This design was run with modified .lib files in place of the original ASAP7 PDK's. Gate delays, capacitances and power were changed (see the excerpt below), so these are not the results of the original ASAP7. The PDK's .lef, .gds and wire RC files are unchanged.

### src/rtl/clk_meter_if.sv
// clk_meter_if: control and result bundle between clk_meter and its user
//   start               master -> slave  one-cycle measurement request
//   busy/done/timeout   slave -> master  handshake and status
//   period_sum/high_sum slave -> master  SUM_W-bit window sums (clk cycles)
//   period_min/max      slave -> master  CNT_W-bit single-period extremes
interface clk_meter_if #(
    parameter int CNT_W       = 16,
    parameter int NUM_PERIODS = 8
);
    localparam int SUM_W = CNT_W + $clog2(NUM_PERIODS) + 1;
    logic             start;
    logic             busy;
    logic             done;
    logic             timeout;
    logic [SUM_W-1:0] period_sum;
    logic [SUM_W-1:0] high_sum;
    logic [CNT_W-1:0] period_min;
    logic [CNT_W-1:0] period_max;
    modport master (output start, input busy, done, timeout, period_sum, high_sum, period_min, period_max);
    modport slave  (input start, output busy, done, timeout, period_sum, high_sum, period_min, period_max);
endinterface

### src/rtl/clk_meter.sv
// clk_meter: measures period sum, high-time sum and min/max period of an async clock
//   clk       system clock, all logic on its rising edge
//   rst_n     asynchronous active-low reset
//   meas_clk  clock under test, asynchronous to clk
//   bus       clk_meter_if.slave: start in; busy/done/timeout/results out
// Define CLK_METER_JITTER_EN to build min/max period tracking; otherwise
// period_min/period_max are tied to 0.
module clk_meter #(
    parameter int CNT_W       = 16,
    parameter int NUM_PERIODS = 8
) (
    input  logic        clk,
    input  logic        rst_n,
    input  logic        meas_clk,
    clk_meter_if.slave  bus
);
    localparam int SUM_W  = CNT_W + $clog2(NUM_PERIODS) + 1;
    localparam int EDGE_W = $clog2(NUM_PERIODS + 1);

    typedef enum logic [1:0] {IDLE, ARM, MEASURE} state_t;

    state_t            state_q, state_d;
    logic              s1_q, s2_q, s3_q;
    logic [CNT_W-1:0]  per_cnt_q, per_cnt_d;
    logic [EDGE_W-1:0] edge_cnt_q, edge_cnt_d;
    logic [SUM_W-1:0]  period_sum_q, period_sum_d;
    logic [SUM_W-1:0]  high_sum_q, high_sum_d;
    logic              done_q, done_d;
    logic              timeout_q, timeout_d;
    logic              rise, busy, accept, meas_rise, close, tmo;

    assign rise      = s2_q & ~s3_q;
    assign accept    = state_q == IDLE && bus.start && !done_q;
    assign meas_rise = state_q == MEASURE && rise;
    assign close     = meas_rise && edge_cnt_q == EDGE_W'(NUM_PERIODS - 1);
    // Timeout fires on the cycle the counter would saturate, so done lands
    // exactly 2^CNT_W-1 cycles after ARM entry with no rise seen.
    assign tmo       = busy && !rise && &per_cnt_d;

    always_ff @(posedge clk or negedge rst_n) begin
        if (!rst_n) state_q <= IDLE;
        else        state_q <= state_d;
    end

    always_comb begin
        state_d = state_q;
        case (state_q)
            IDLE:    state_d = accept ? ARM : IDLE;
            ARM:     state_d = rise ? MEASURE : (tmo ? IDLE : ARM);
            MEASURE: state_d = (close || tmo) ? IDLE : MEASURE;
            default: state_d = IDLE;
        endcase
    end

    always_comb begin
        busy = state_q != IDLE;
    end

    always_comb begin
        per_cnt_d    = accept ? '0 : (busy ? (rise ? CNT_W'(1) : per_cnt_q + CNT_W'(1)) : per_cnt_q);
        edge_cnt_d   = accept ? '0 : (meas_rise ? edge_cnt_q + EDGE_W'(1) : edge_cnt_q);
        period_sum_d = accept ? '0 : (meas_rise ? period_sum_q + SUM_W'(per_cnt_q) : period_sum_q);
        // Window is [first rise, closing rise): ARM counts only its rise cycle.
        high_sum_d   = accept ? '0 :
                       ((state_q == MEASURE || rise) && busy && s2_q && !close) ? high_sum_q + SUM_W'(1) : high_sum_q;
        done_d       = close || tmo;
        timeout_d    = accept ? 1'b0 : (tmo ? 1'b1 : timeout_q);
    end

    always_ff @(posedge clk or negedge rst_n) begin
        if (!rst_n) begin
            s1_q         <= 1'b0;
            s2_q         <= 1'b0;
            s3_q         <= 1'b0;
            per_cnt_q    <= '0;
            edge_cnt_q   <= '0;
            period_sum_q <= '0;
            high_sum_q   <= '0;
            done_q       <= 1'b0;
            timeout_q    <= 1'b0;
        end else begin
            s1_q         <= meas_clk;
            s2_q         <= s1_q;
            s3_q         <= s2_q;
            per_cnt_q    <= per_cnt_d;
            edge_cnt_q   <= edge_cnt_d;
            period_sum_q <= period_sum_d;
            high_sum_q   <= high_sum_d;
            done_q       <= done_d;
            timeout_q    <= timeout_d;
        end
    end

`ifdef CLK_METER_JITTER_EN
    logic [CNT_W-1:0] period_min_q, period_min_d;
    logic [CNT_W-1:0] period_max_q, period_max_d;

    always_comb begin
        period_min_d = accept ? '1 : ((meas_rise && per_cnt_q < period_min_q) ? per_cnt_q : period_min_q);
        period_max_d = accept ? '0 : ((meas_rise && per_cnt_q > period_max_q) ? per_cnt_q : period_max_q);
    end

    always_ff @(posedge clk or negedge rst_n) begin
        if (!rst_n) begin
            period_min_q <= '0;
            period_max_q <= '0;
        end else begin
            period_min_q <= period_min_d;
            period_max_q <= period_max_d;
        end
    end

    assign bus.period_min = period_min_q;
    assign bus.period_max = period_max_q;
`else
    assign bus.period_min = '0;
    assign bus.period_max = '0;
`endif

    assign bus.busy       = busy;
    assign bus.done       = done_q;
    assign bus.timeout    = timeout_q;
    assign bus.period_sum = period_sum_q;
    assign bus.high_sum   = high_sum_q;
endmodule

### src/flat_wrapper.sv
// flat-port wrapper written by rule: the top's interface ports become plain ports
module clk_meter_flat 
#(
    parameter int CNT_W       = 16,
    parameter int NUM_PERIODS = 8
)
  (clk, rst_n, meas_clk, bus_start, bus_busy, bus_done, bus_timeout, bus_period_sum, bus_high_sum, bus_period_min, bus_period_max);
  clk_meter_if #(.CNT_W(CNT_W), .NUM_PERIODS(NUM_PERIODS)) bus_i ();
  input  logic clk;
  input  logic rst_n;
  input  logic meas_clk;
  input wire logic [$bits(bus_i.start)-1:0] bus_start;
  output wire logic [$bits(bus_i.busy)-1:0] bus_busy;
  output wire logic [$bits(bus_i.done)-1:0] bus_done;
  output wire logic [$bits(bus_i.timeout)-1:0] bus_timeout;
  output wire logic [$bits(bus_i.period_sum)-1:0] bus_period_sum;
  output wire logic [$bits(bus_i.high_sum)-1:0] bus_high_sum;
  output wire logic [$bits(bus_i.period_min)-1:0] bus_period_min;
  output wire logic [$bits(bus_i.period_max)-1:0] bus_period_max;
  assign bus_i.start = bus_start;
  assign bus_busy = bus_i.busy;
  assign bus_done = bus_i.done;
  assign bus_timeout = bus_i.timeout;
  assign bus_period_sum = bus_i.period_sum;
  assign bus_high_sum = bus_i.high_sum;
  assign bus_period_min = bus_i.period_min;
  assign bus_period_max = bus_i.period_max;
  clk_meter #(.CNT_W(CNT_W), .NUM_PERIODS(NUM_PERIODS)) u_core (.clk(clk), .rst_n(rst_n), .meas_clk(meas_clk), .bus(bus_i));
endmodule
### config.mk
export PLATFORM = asap7
export DESIGN_NAME = clk_meter_flat
export DESIGN_NICKNAME = d
export VERILOG_FILES = /design/src/rtl/clk_meter_if.sv /design/src/rtl/clk_meter.sv /design/src/flat_wrapper.sv
export SDC_FILE = /design/constraint.sdc
export NUM_CORES = 1
export LEC_CHECK = 0
export BUFFER_PORTS_ARGS = -buffer_cell BUFx4_ASAP7_75t_R
export CAP_MARGIN = 20
export CORE_ASPECT_RATIO = 1.2
export CORE_MARGIN = 3
export CORE_UTILIZATION = 53
export CORNER = WC
export CTS_CLUSTER_SIZE = 14
export DETAILED_ROUTE_END_ITERATION = 16
export GPL_TIMING_DRIVEN = 0
export PLACE_DENSITY = 0.79
export RECOVER_POWER = 50
export SLEW_MARGIN = 20
export SYNTH_ARGS = -nofsm -noshare
export SYNTH_HDL_FRONTEND = slang
export SYNTH_SLANG_ARGS = --single-unit
export TNS_END_PERCENT = 5
export WC_NLDM_LIB_FILES = /design/modified/asap7sc7p5t_AO_RVT_SS_nldm_211120.lib /design/modified/asap7sc7p5t_INVBUF_RVT_SS_nldm_220122.lib /design/modified/asap7sc7p5t_OA_RVT_SS_nldm_211120.lib /design/modified/asap7sc7p5t_SIMPLE_RVT_SS_nldm_211120.lib /design/modified/asap7sc7p5t_SEQ_RVT_SS_nldm_220123.lib
### constraint.sdc
# times in ps, capacitances in fF
create_clock -name clk -period 1170 [get_ports clk]
set_clock_uncertainty 15 [all_clocks]
set_input_delay 292.5 -clock clk [delete_from_list [all_inputs] [get_ports clk]]
set_output_delay 292.5 -clock clk [all_outputs]
set_load 0.5 [all_outputs]
### asap7_excerpts/config.mk
# From asap7/config.mk (excerpt)
# The design's config.mk overrides what is set with ?=.
export DONT_USE_CELLS          = *x1p*_ASAP7* *xp*_ASAP7*
export DONT_USE_CELLS          += SDF* ICG*
export MIN_ROUTING_LAYER       ?= M2
export MIN_CLK_ROUTING_LAYER   ?= M4
export MAX_ROUTING_LAYER       ?= M7
### asap7_excerpts/tech.lef
# From asap7/lef/asap7_tech_1x_201209.lef (excerpt)
LAYER M2
  TYPE ROUTING ;
  DIRECTION HORIZONTAL ;
  WIDTH 0.018 ;
  PITCH 0.045 0.036 ;
END M2
LAYER M3
  TYPE ROUTING ;
  DIRECTION VERTICAL ;
  PITCH 0.036 ;
  WIDTH 0.018 ;
END M3
LAYER M4
  TYPE ROUTING ;
  DIRECTION HORIZONTAL ;
  PITCH 0.048 ;
  WIDTH 0.024 ;
END M4
LAYER M5
  TYPE ROUTING ;
  DIRECTION VERTICAL ;
  PITCH 0.048 ;
  WIDTH 0.024 ;
END M5
LAYER M6
  TYPE ROUTING ;
  DIRECTION HORIZONTAL ;
  PITCH 0.064 ;
  WIDTH 0.032 ;
END M6
LAYER M7
  TYPE ROUTING ;
  DIRECTION VERTICAL ;
  PITCH 0.064 ;
  WIDTH 0.032 ;
  TYPE ROUTING ;
  DIRECTION VERTICAL ;
END M7
# From asap7/lef/asap7sc7p5t_28_R_1x_220121a.lef (excerpt)
SITE asap7sc7p5t
  CLASS CORE ;
  SIZE 0.054 BY 0.270 ;
END asap7sc7p5t
### asap7_excerpts/setRC.tcl
# From asap7/setRC.tcl (excerpt)
# kohm/um and fF/um, for estimates until the routed wires are extracted.
set_layer_rc -layer M2 -resistance 4.62311E-02 -capacitance 1.84542E-01
set_layer_rc -layer M3 -resistance 3.63251E-02 -capacitance 1.53955E-01
set_layer_rc -layer M4 -resistance 2.03083E-02 -capacitance 1.89434E-01
set_layer_rc -layer M5 -resistance 1.93005E-02 -capacitance 1.71593E-01
set_layer_rc -layer M6 -resistance 1.18619E-02 -capacitance 1.76146E-01
set_layer_rc -layer M7 -resistance 1.25311E-02 -capacitance 1.47030E-01
set_wire_rc -signal -resistance 3.23151E-02 -capacitance 1.73323E-01
set_wire_rc -clock -resistance 5.13971E-02 -capacitance 1.44549E-01
### asap7_excerpts/modified/cells.lib
/* Modified .lib (not the original ASAP7 values) */
/* An excerpt, not the whole library; the values are the modified ones that the flow read. It holds,
   for a selection of cell families, the type with the most total area after synthesis. Some cells
   of the worst setup path after synthesis are included. Some of that path's arcs have their delay
   table, with only the index points near the path's slews and loads. Further tables are examples,
   with their first few index points only. Units and nominal conditions, the same in each file, are
   given once. Other cells, attributes and tables are omitted. */
/* /design/modified/asap7sc7p5t_AO_RVT_SS_nldm_211120.lib (modified) */
library (asap7sc7p5t_AO_RVT_SS_nldm_211120) {
  delay_model : table_lookup;
  capacitive_load_unit (1,ff);
  leakage_power_unit : "1pW";
  time_unit : "1ps";
  voltage_unit : "1V";
  nom_voltage : 0.63;
  lu_table_template (delay_template_7x7_x1) {
    variable_1 : input_net_transition;
    variable_2 : total_output_net_capacitance;
  }
  cell (AO21x1_ASAP7_75t_R) {
    area : 0.08748;
    leakage_power () {
      value : 3063.49;
    }
    pin (Y) {
      direction : output;
      function : "(A1 * A2) + (B)";
    }
    pin (A1) {
      direction : input;
      capacitance : 0.421895;
    }
    pin (A2) {
      direction : input;
      capacitance : 0.433167;
    }
    pin (B) {
      direction : input;
      capacitance : 0.433896;
    }
  }
  cell (AOI21x1_ASAP7_75t_R) {
    area : 0.11664;
    pin (Y) {
      direction : output;
      function : "(!A1 * !B) + (!A2 * !B)";
      timing () {
        related_pin : "A2";
        timing_sense : negative_unate;
        timing_type : combinational;
        cell_rise (delay_template_7x7_x1) {
          index_1 ("20, 40");
          index_2 ("0.36, 0.72");
          values ( \
            "23.1578, 26.5392", \
            "28.1454, 32.2074" \
          );
        }
      }
    }
    pin (A1) {
      direction : input;
      capacitance : 0.844149;
    }
    pin (A2) {
      direction : input;
      capacitance : 0.725989;
    }
    pin (B) {
      direction : input;
      capacitance : 0.874407;
    }
  }
}
/* /design/modified/asap7sc7p5t_INVBUF_RVT_SS_nldm_220122.lib (modified) */
library (asap7sc7p5t_INVBUF_RVT_SS_nldm_211120) {
  lu_table_template (delay_template_7x7_x1) {
    variable_1 : input_net_transition;
    variable_2 : total_output_net_capacitance;
  }
  power_lut_template (power_template_7x7_x1) {
    variable_1 : input_transition_time;
    variable_2 : total_output_net_capacitance;
  }
  cell (BUFx2_ASAP7_75t_R) {
    area : 0.0729;
    leakage_power () {
      value : 4375.29;
    }
    pin (Y) {
      direction : output;
      function : "A";
      internal_power () {
        related_pin : "A";
        rise_power (power_template_7x7_x1) {
          index_1 ("5, 10");
          index_2 ("1.44, 2.88");
          values ( \
            "0.120502, 0.12599", \
            "0.118836, 0.124141" \
          );
        }
      }
    }
    pin (A) {
      direction : input;
      capacitance : 0.42546;
    }
  }
  cell (BUFx6f_ASAP7_75t_R) {
    area : 0.1458;
    pin (Y) {
      direction : output;
      function : "A";
      timing () {
        related_pin : "A";
        timing_sense : positive_unate;
        timing_type : combinational;
        cell_fall (delay_template_7x7_x1) {
          index_1 ("40, 80");
          index_2 ("2.88, 5.76");
          values ( \
            "50.3212, 55.1256", \
            "64.6072, 69.7729" \
          );
        }
      }
    }
    pin (A) {
      direction : input;
      capacitance : 0.940162;
    }
  }
  cell (INVx1_ASAP7_75t_R) {
    area : 0.04374;
    leakage_power () {
      value : 1477.96;
    }
    pin (Y) {
      direction : output;
      function : "!A";
      timing () {
        related_pin : "A";
        timing_sense : negative_unate;
        timing_type : combinational;
        cell_rise (delay_template_7x7_x1) {
          index_1 ("5, 10");
          index_2 ("0.72, 1.44");
          values ( \
            "12.42, 18.2791", \
            "14.6319, 20.5314" \
          );
        }
      }
    }
    pin (A) {
      direction : input;
      capacitance : 0.474588;
    }
  }
}
/* /design/modified/asap7sc7p5t_OA_RVT_SS_nldm_211120.lib (modified) */
library (asap7sc7p5t_OA_RVT_SS_nldm_211120) {
  lu_table_template (delay_template_7x7_x1) {
    variable_1 : input_net_transition;
    variable_2 : total_output_net_capacitance;
  }
  cell (OAI21x1_ASAP7_75t_R) {
    area : 0.11664;
    leakage_power () {
      value : 3913.88;
    }
    pin (Y) {
      direction : output;
      function : "(!A1 * !A2) + (!B)";
      timing () {
        related_pin : "A1";
        timing_sense : negative_unate;
        timing_type : combinational;
        cell_rise (delay_template_7x7_x1) {
          index_1 ("5, 10");
          index_2 ("0.72, 1.44");
          values ( \
            "17.53, 22.9544", \
            "19.1666, 24.5652" \
          );
        }
      }
    }
    pin (A1) {
      direction : input;
      capacitance : 0.863722;
    }
    pin (A2) {
      direction : input;
      capacitance : 0.734468;
    }
    pin (B) {
      direction : input;
      capacitance : 0.98075;
    }
  }
}
/* /design/modified/asap7sc7p5t_SIMPLE_RVT_SS_nldm_211120.lib (modified) */
library (asap7sc7p5t_SIMPLE_RVT_SS_nldm_211120) {
  lu_table_template (delay_template_7x7_x1) {
    variable_1 : input_net_transition;
    variable_2 : total_output_net_capacitance;
  }
  power_lut_template (power_template_7x7_x1) {
    variable_1 : input_transition_time;
    variable_2 : total_output_net_capacitance;
  }
  cell (AND2x4_ASAP7_75t_R) {
    area : 0.1458;
    pin (Y) {
      direction : output;
      function : "(A * B)";
      timing () {
        related_pin : "A";
        timing_sense : positive_unate;
        timing_type : combinational;
        cell_fall (delay_template_7x7_x1) {
          index_1 ("20, 40, 80");
          index_2 ("2.88, 5.76, 11.52");
          values ( \
            "49.3721, 56.1809, 67.7731", \
            "60.1024, 66.8525, 78.4113", \
            "77.2832, 84.406, 96.3111" \
          );
        }
      }
    }
    pin (A) {
      direction : input;
      capacitance : 0.848004;
    }
    pin (B) {
      direction : input;
      capacitance : 0.814237;
    }
  }
  cell (AND3x1_ASAP7_75t_R) {
    area : 0.08748;
    leakage_power () {
      value : 2141.08;
    }
    pin (Y) {
      direction : output;
      function : "(A * B * C)";
      internal_power () {
        related_pin : "C";
        rise_power (power_template_7x7_x1) {
          index_1 ("5, 10, 20");
          index_2 ("0.72, 1.44, 2.88");
          values ( \
            "0.075117, 0.0779084, 0.0807786", \
            "0.0733244, 0.0760537, 0.078921", \
            "0.0708272, 0.0733838, 0.0761895" \
          );
        }
      }
    }
    pin (A) {
      direction : input;
      capacitance : 0.488315;
    }
    pin (B) {
      direction : input;
      capacitance : 0.454908;
    }
    pin (C) {
      direction : input;
      capacitance : 0.454205;
    }
  }
  cell (MAJx2_ASAP7_75t_R) {
    area : 0.13122;
    leakage_power () {
      value : 3766.91;
    }
    pin (Y) {
      direction : output;
      function : "(A * B) + (A * C) + (B * C)";
      timing () {
        related_pin : "A";
        timing_sense : positive_unate;
        timing_type : combinational;
        cell_rise (delay_template_7x7_x1) {
          index_1 ("5, 10, 20");
          index_2 ("1.44, 2.88");
          values ( \
            "39.9546, 47.3754", \
            "41.8766, 49.2767", \
            "45.9049, 53.2888" \
          );
        }
      }
    }
    pin (A) {
      direction : input;
      capacitance : 0.589233;
    }
    pin (B) {
      direction : input;
      capacitance : 1.109;
    }
    pin (C) {
      direction : input;
      capacitance : 0.935578;
    }
  }
  cell (NAND2x1_ASAP7_75t_R) {
    area : 0.08748;
    leakage_power () {
      value : 1529.85;
    }
    pin (Y) {
      direction : output;
      function : "(!A) + (!B)";
      timing () {
        related_pin : "A";
        timing_sense : negative_unate;
        timing_type : combinational;
        cell_rise (delay_template_7x7_x1) {
          index_1 ("5, 10, 20");
          index_2 ("0.72, 1.44, 2.88");
          values ( \
            "30.0414, 39.5672, 58.2173", \
            "33.3413, 42.9488, 61.6763", \
            "40.4412, 49.9904, 68.7185" \
          );
        }
      }
    }
    pin (A) {
      direction : input;
      capacitance : 0.749168;
    }
    pin (B) {
      direction : input;
      capacitance : 0.7488;
    }
  }
  cell (NOR2x1_ASAP7_75t_R) {
    area : 0.08748;
    leakage_power () {
      value : 1582.46;
    }
    pin (Y) {
      direction : output;
      function : "(!A * !B)";
      timing () {
        related_pin : "A";
        timing_sense : negative_unate;
        timing_type : combinational;
        cell_rise (delay_template_7x7_x1) {
          index_1 ("5, 10");
          index_2 ("0.72, 1.44");
          values ( \
            "21.1959, 28.2641", \
            "23.6767, 30.7973" \
          );
        }
      }
    }
    pin (A) {
      direction : input;
      capacitance : 0.761566;
    }
    pin (B) {
      direction : input;
      capacitance : 0.77408;
    }
  }
  cell (OR3x1_ASAP7_75t_R) {
    area : 0.08748;
    leakage_power () {
      value : 2139.1;
    }
    pin (Y) {
      direction : output;
      function : "(A) + (B) + (C)";
      timing () {
        related_pin : "C";
        timing_sense : positive_unate;
        timing_type : combinational;
        cell_fall (delay_template_7x7_x1) {
          index_1 ("40, 80");
          index_2 ("0.72, 1.44, 2.88");
          values ( \
            "85.4342, 94.8638, 110.25", \
            "95.5233, 105.322, 121.082" \
          );
        }
      }
    }
    pin (A) {
      direction : input;
      capacitance : 0.587622;
    }
    pin (B) {
      direction : input;
      capacitance : 0.546666;
    }
    pin (C) {
      direction : input;
      capacitance : 0.547224;
    }
  }
  cell (TIEHIx1_ASAP7_75t_R) {
    area : 0.04374;
    leakage_power () {
      value : 1.69278;
    }
    pin (H) {
      direction : output;
      function : "1";
    }
  }
  cell (XNOR2x2_ASAP7_75t_R) {
    area : 0.16038;
    leakage_power () {
      value : 6428.72;
    }
    pin (Y) {
      direction : output;
      function : "(A * B) + (!A * !B)";
      timing () {
        related_pin : "A";
        timing_sense : positive_unate;
        timing_type : combinational;
        when : "B";
        cell_rise (delay_template_7x7_x1) {
          index_1 ("5, 10, 20");
          index_2 ("1.44, 2.88, 5.76");
          values ( \
            "44.4717, 52.679, 66.8598", \
            "46.3174, 54.5275, 68.7096", \
            "49.9549, 58.15, 72.3366" \
          );
        }
      }
    }
    pin (A) {
      direction : input;
      capacitance : 0.730775;
    }
    pin (B) {
      direction : input;
      capacitance : 0.695621;
    }
  }
}
/* /design/modified/asap7sc7p5t_SEQ_RVT_SS_nldm_220123.lib (modified) */
library (asap7sc7p5t_SEQ_RVT_SS_nldm_220123) {
  lu_table_template (delay_template_7x7) {
    variable_1 : input_net_transition;
    variable_2 : total_output_net_capacitance;
  }
  power_lut_template (passive_power_template_7x1) {
    variable_1 : input_transition_time;
  }
  cell (DFFASRHQNx1_ASAP7_75t_R) {
    area : 0.37908;
    leakage_power () {
      value : 5726.28;
    }
    pin (QN) {
      direction : output;
      function : "IQN";
      timing () {
        related_pin : "CLK";
        timing_sense : non_unate;
        timing_type : rising_edge;
        cell_fall (delay_template_7x7) {
          index_1 ("5, 10");
          index_2 ("0.72, 1.44");
          values ( \
            "126.142, 140.826", \
            "129.019, 143.736" \
          );
        }
      }
    }
    pin (CLK) {
      direction : input;
      capacitance : 0.529458;
      internal_power () {
        when : "(!D * !RESETN * !SETN * !QN)";
        rise_power (passive_power_template_7x1) {
          index_1 ("5, 10, 20");
          values ( \
            "0.137974, 0.136952, 0.135334" \
          );
        }
      }
    }
    pin (D) {
      direction : input;
      capacitance : 0.643929;
    }
    pin (RESETN) {
      direction : input;
      capacitance : 0.858911;
    }
    pin (SETN) {
      direction : input;
      capacitance : 1.25222;
    }
    ff (IQN,IQNN) {
      clear : "!SETN";
      clocked_on : "CLK";
      next_state : "!D";
      preset : "!RESETN";
    }
  }
}
(results with the modified .lib)
The excerpt's cells in the synthesized netlist
Instances and area
  DFFASRHQNx1: count 67, area 25.398 um2
  BUFx2: count 79, area 5.759 um2
  AND3x1: count 38, area 3.324 um2
  XNOR2x2: count 20, area 3.208 um2
  OAI21x1: count 24, area 2.799 um2
  INVx1: count 60, area 2.624 um2
  NAND2x1: count 30, area 2.624 um2
  AO21x1: count 25, area 2.187 um2
  OR3x1: count 24, area 2.100 um2
  MAJx2: count 10, area 1.312 um2
  NOR2x1: count 11, area 0.962 um2
  AOI21x1: count 6, area 0.700 um2
  AND2x4: count 1, area 0.146 um2
  BUFx6f: count 1, area 0.146 um2
  TIEHIx1: count 1, area 0.044 um2
  types not in the excerpt (23): count 118, area 14.113 um2
  total: count 515, area 67.447 um2

Worst setup path after synthesis, arc by arc
Ideal clock, no wire load.
Launch
  path kind: register to register
  launch clock arrival: 0.0 ps
Arcs
  DFFASRHQNx1: arc CLK to QN, edges rise to fall, input transition 0.0 ps, output load 0.94 fF, cell delay 127.7 ps
  BUFx6f: arc A to Y, edges fall to fall, input transition 59.7 ps, output load 4.39 fF, cell delay 60.0 ps
  AND2x4: arc A to Y, edges fall to fall, input transition 23.4 ps, output load 3.08 fF, cell delay 51.7 ps
  OR3x1: arc B to Y, edges fall to fall, input transition 26.3 ps, output load 1.82 fF, cell delay 93.9 ps
  OR4x1: arc C to Y, edges fall to fall, input transition 52.6 ps, output load 2.69 fF, cell delay 135.6 ps
  OR5x1: arc E to Y, edges fall to fall, input transition 75.1 ps, output load 1.57 fF, cell delay 152.9 ps
  OR5x1: arc E to Y, edges fall to fall, input transition 62.8 ps, output load 2.43 fF, cell delay 161.5 ps
  OR5x1: arc E to Y, edges fall to fall, input transition 77.8 ps, output load 2.35 fF, cell delay 163.9 ps
  OR3x1: arc C to Y, edges fall to fall, input transition 76.3 ps, output load 0.72 fF, cell delay 94.7 ps
  AOI21x1: arc A2 to Y, edges fall to rise, input transition 35.1 ps, output load 0.64 fF, cell delay 30.0 ps
At the end point
  arrival: 1071.9 ps
  data required time: 1088.5 ps
  slack: 16.7 ps

(results with the modified .lib)
==> results.json <==
{
  "wl_m4_um": 177,
  "antenna_cells": 0,
  "wl_m2_um": 439,
  "yosysTopAreaCellShare_pct": 37.7,
  "irDropWorstVdd_uv": 630,
  "cts_tree": "done",
  "grt_pass1_wl_um": 2330,
  "nNetsFinal": 682,
  "m3_length_um": 821,
  "io_buffers": 46,
  "place_congestion": 0.577,
  "finalMaxSlewViolations": 30,
  "crit_arrival_ps": 1213,
  "synth_top_area_cell": "DFFASRHQNx1",
  "cts_num_sinks": 67,
  "via_count": 4949,
  "path_max_fanout": 7,
  "yosysWarnings": 1,
  "max_cap_viol_count": 0,
  "core_area_um2": 122,
  "mostFrequentLayoutCells": "BUFx2, DFFASRHQNx1, TIEHIx1",
  "hold_ws_ps": 94.8,
  "end_kind": "flip-flop",
  "clock_latency_ps": 137,
  "drc": 0,
  "min_period_ps": 1136,
  "min_path_type": "reg -> reg",
  "dieArea_um2": 299,
  "violations": "max-slew violations",
  "min-delay-start": "u_core.s1_q$_DFF_PN0_",
  "crit-reg2reg-launch": "u_core.state_q[0]$_DFF_PN0_",
  "area_growth_syn_to_layout_pct": 20.8,
  "synthesis.area_um2": 67.4,
  "async_reset_ff_share_pct": 100,
  "grt_overflow": 0,
  "grt_usage_pct": 5.99,
  "die_w_um": 16.3,
  "wl_per_cell_um": 1.93,
  "viasPerCell": 6.44,
  "drive_above_1_share_pct": 37.3,
  "p_per_area_nw_per_um2": 1510,
  "start_util_pct": 55.3,
  "ant_nets": 0,
  "drtIter0Drc": 144,
  "post-route-util_pct": 66.9,
  "ys_seq_area_share_pct": 37.7,
  "root_buffer": "BUFx4",
  "fp-row-count": 44,
  "place.detailed.hpwl_um": 1180,
  "critPathLaunchType": "flip-flop",
  "relSlewSlack_pct": -2.01,
  "synth_cells": 515,
  "die_height_um": 18.4,
  "comb_power_share_pct": 44.3,
  "clockPowerShare_pct": 31.1,
  "wirelength_um": 1490,
  "rsz0062_at_grt": "false",
  "first_pass_iters": 3,
  "io_pins": 79,
  "htreeDepth": 3,
  "setup_viol": 0,
  "clockBufferDepth": 2,
  "required_ps": 1248,
  "fin_crit_sh_pct": 97.1,
  "yosys.cell_types.count": 38,
  "outcome": "finished, violations left",
  "synth.avg_cell_area_um2": 0.131,
  "pwr-share-seq_pct": 24.6,
  "power.internal_uw": 64.2,
  "critical_path.startpoint": "u_core.state_q[0]$_DFF_PN0_",
  "cts_made_buffers": 9,
  "tightest_slew_ps": 326,
  "fmax_ghz": 0.880,
  "cts.repair.resized": 0,
  "p_switching_uw": 56.7,
  "swShare_pct": 46.2,
  "ys_ff_latch": 67,
  "crit_type": "reg -> reg",
  "hold_viol_final": 0,
  "synthTopCellsByArea": "DFFASRHQNx1, BUFx2, AND3x1",
  "grt_max_degree": 30,
  "synth-main-ff-cell": "DFFASRHQNx1",
  "final_common_cell": "BUFx2",
  "clk_pin_slew_ps": 55,
  "grt_pass1_vias": 4647,
  "p_leak_uw": 2.04
}
==> power by group through the flow <==
| stage | Clock, µW | Combinational, µW | Sequential [µW] |
|---|---|---|---|
| 6_report | 38.2 | 54.5 | 30.3 |
| 5_1_grt | 40.8 | 57.8 | 30.7 |
| 2_1_floorplan | 0 | 41.8 | 30.3 |
| 3_5_place_dp | 0 | 54.9 | 31.0 |
| 3_3_place_gp | 0 | 53.7 | 30.9 |
| 4_1_cts | 38.7 | 55.1 | 30.3 |
==> critical path, cell delays in order (launching register included) <==
cell,delay [ps]
DFFASRHQNx1,159
BUFx6f,61
AND2x4,55
OR3x1,103
OR4x1,123
OR5x1,135
OR5x1,148
BUFx3,63
OR4x1,114
NAND2x1,48
AND3x1,67
==> area by class of cell <==
cell class / count / area [µm²]
repair buffers: 53 / 5.25
inverters: 60 / 2.62
clock buffers: 10 / 1.12
fillers: 711 / 40.4
clock inverters: 6 / 0.875
tie cells: 99 / 4.33
plain buffers: 80 / 5.90
multi-input cells: 306 / 33.4
flip-flops and latches: 67 / 25.4
well taps: 88 / 2.57
==> metal layers <==
metal | vias up | part of all wire [%] | track usage [%]
M1 | 1898 | - | -
M2 | 2693 | 30 | 10.6
M3 | 291 | 55 | 13.6
M4 | 67 | 12 | 3.20
M5 | 0 | 3.2 | 1.38
M6 | 0 | 0 | 0
M7 | - | 0 | 0
==> worst paths after layout <==
kind | to | slack [ps] | depth (start not counted)
worst max register to register | u_core.bus.high_sum[17]$_DFFE_PN0P_ | 34 | 10
max in group asynchronous | u_core.bus.done$_DFF_PN0_ | 720 | 2
min in group asynchronous | u_core.bus.period_sum[13]$_DFFE_PN0P_ | 132 | 1
worst max-delay path | u_core.bus.high_sum[17]$_DFFE_PN0P_ | 34 | 10
worst min register to register | u_core.s2_q$_DFF_PN0_ | 95 | 1
worst min-delay path | u_core.s2_q$_DFF_PN0_ | 95 | 1
==> logic make-up (layout without fill, tap and decap cells) <==
kind of cell,count (synthesis),in the layout,synth area share [%]
and+or+nand+nor,164,164,22.3
buffers and inverters,140,209,12.6
AOI/OAI and AO/OA,99,99,17.3
DFF,67,67,37.7
xor gates and xnor gates,31,31,7.37
adders and majority gates,12,12,2.55
other,2,99,0.130
==> synthesized netlist by cell type, types with 11 or more instances <==
library cell / instances
AND2x2: 16
AND3x1: 38
AO21x1: 25
BUFx2: 79
DFFASRHQNx1: 67
INVx1: 60
NAND2x1: 30
NOR2x1: 11
OA21x2: 17
OAI21x1: 24
OR2x2: 15
OR3x1: 24
OR4x1: 12
XNOR2x2: 20
XOR2x2: 11
==> state kept, by name, indices dropped and copies added, names as in the netlist, 2 cells and up <==
name and count:
u_core.edge_cnt_q 4, u_core.per_cnt_q 16, u_core.state_q 2, u_core.bus.high_sum 20, u_core.bus.period_sum 20
==> per-stage QoR <==
stage               cell area (µm²)  setup TNS (ps)  std cells  power (µW)  worst slack (ps)
floorplan                      71.7               0        612        72.1              16.7
global placement               79.0           -61.3        746        84.6             -37.5
detailed placement             79.6           -75.4        748        85.9             -46.0
CTS                            81.9               0        767         124              7.70
global route                   81.5               0        769         129              6.29
finish                         81.5               0        769         123              34.3
==> what timing repair did <==
item / in CTS / in global routing
setup endpoints to repair: 2 / 3
pin swaps: 3 / 4
hold buffers: 0 / 0
hold endpoints to repair: 0 / 0
setup buffers: 3 / 2
No activity file was read; power rests on OpenSTA's default activity.
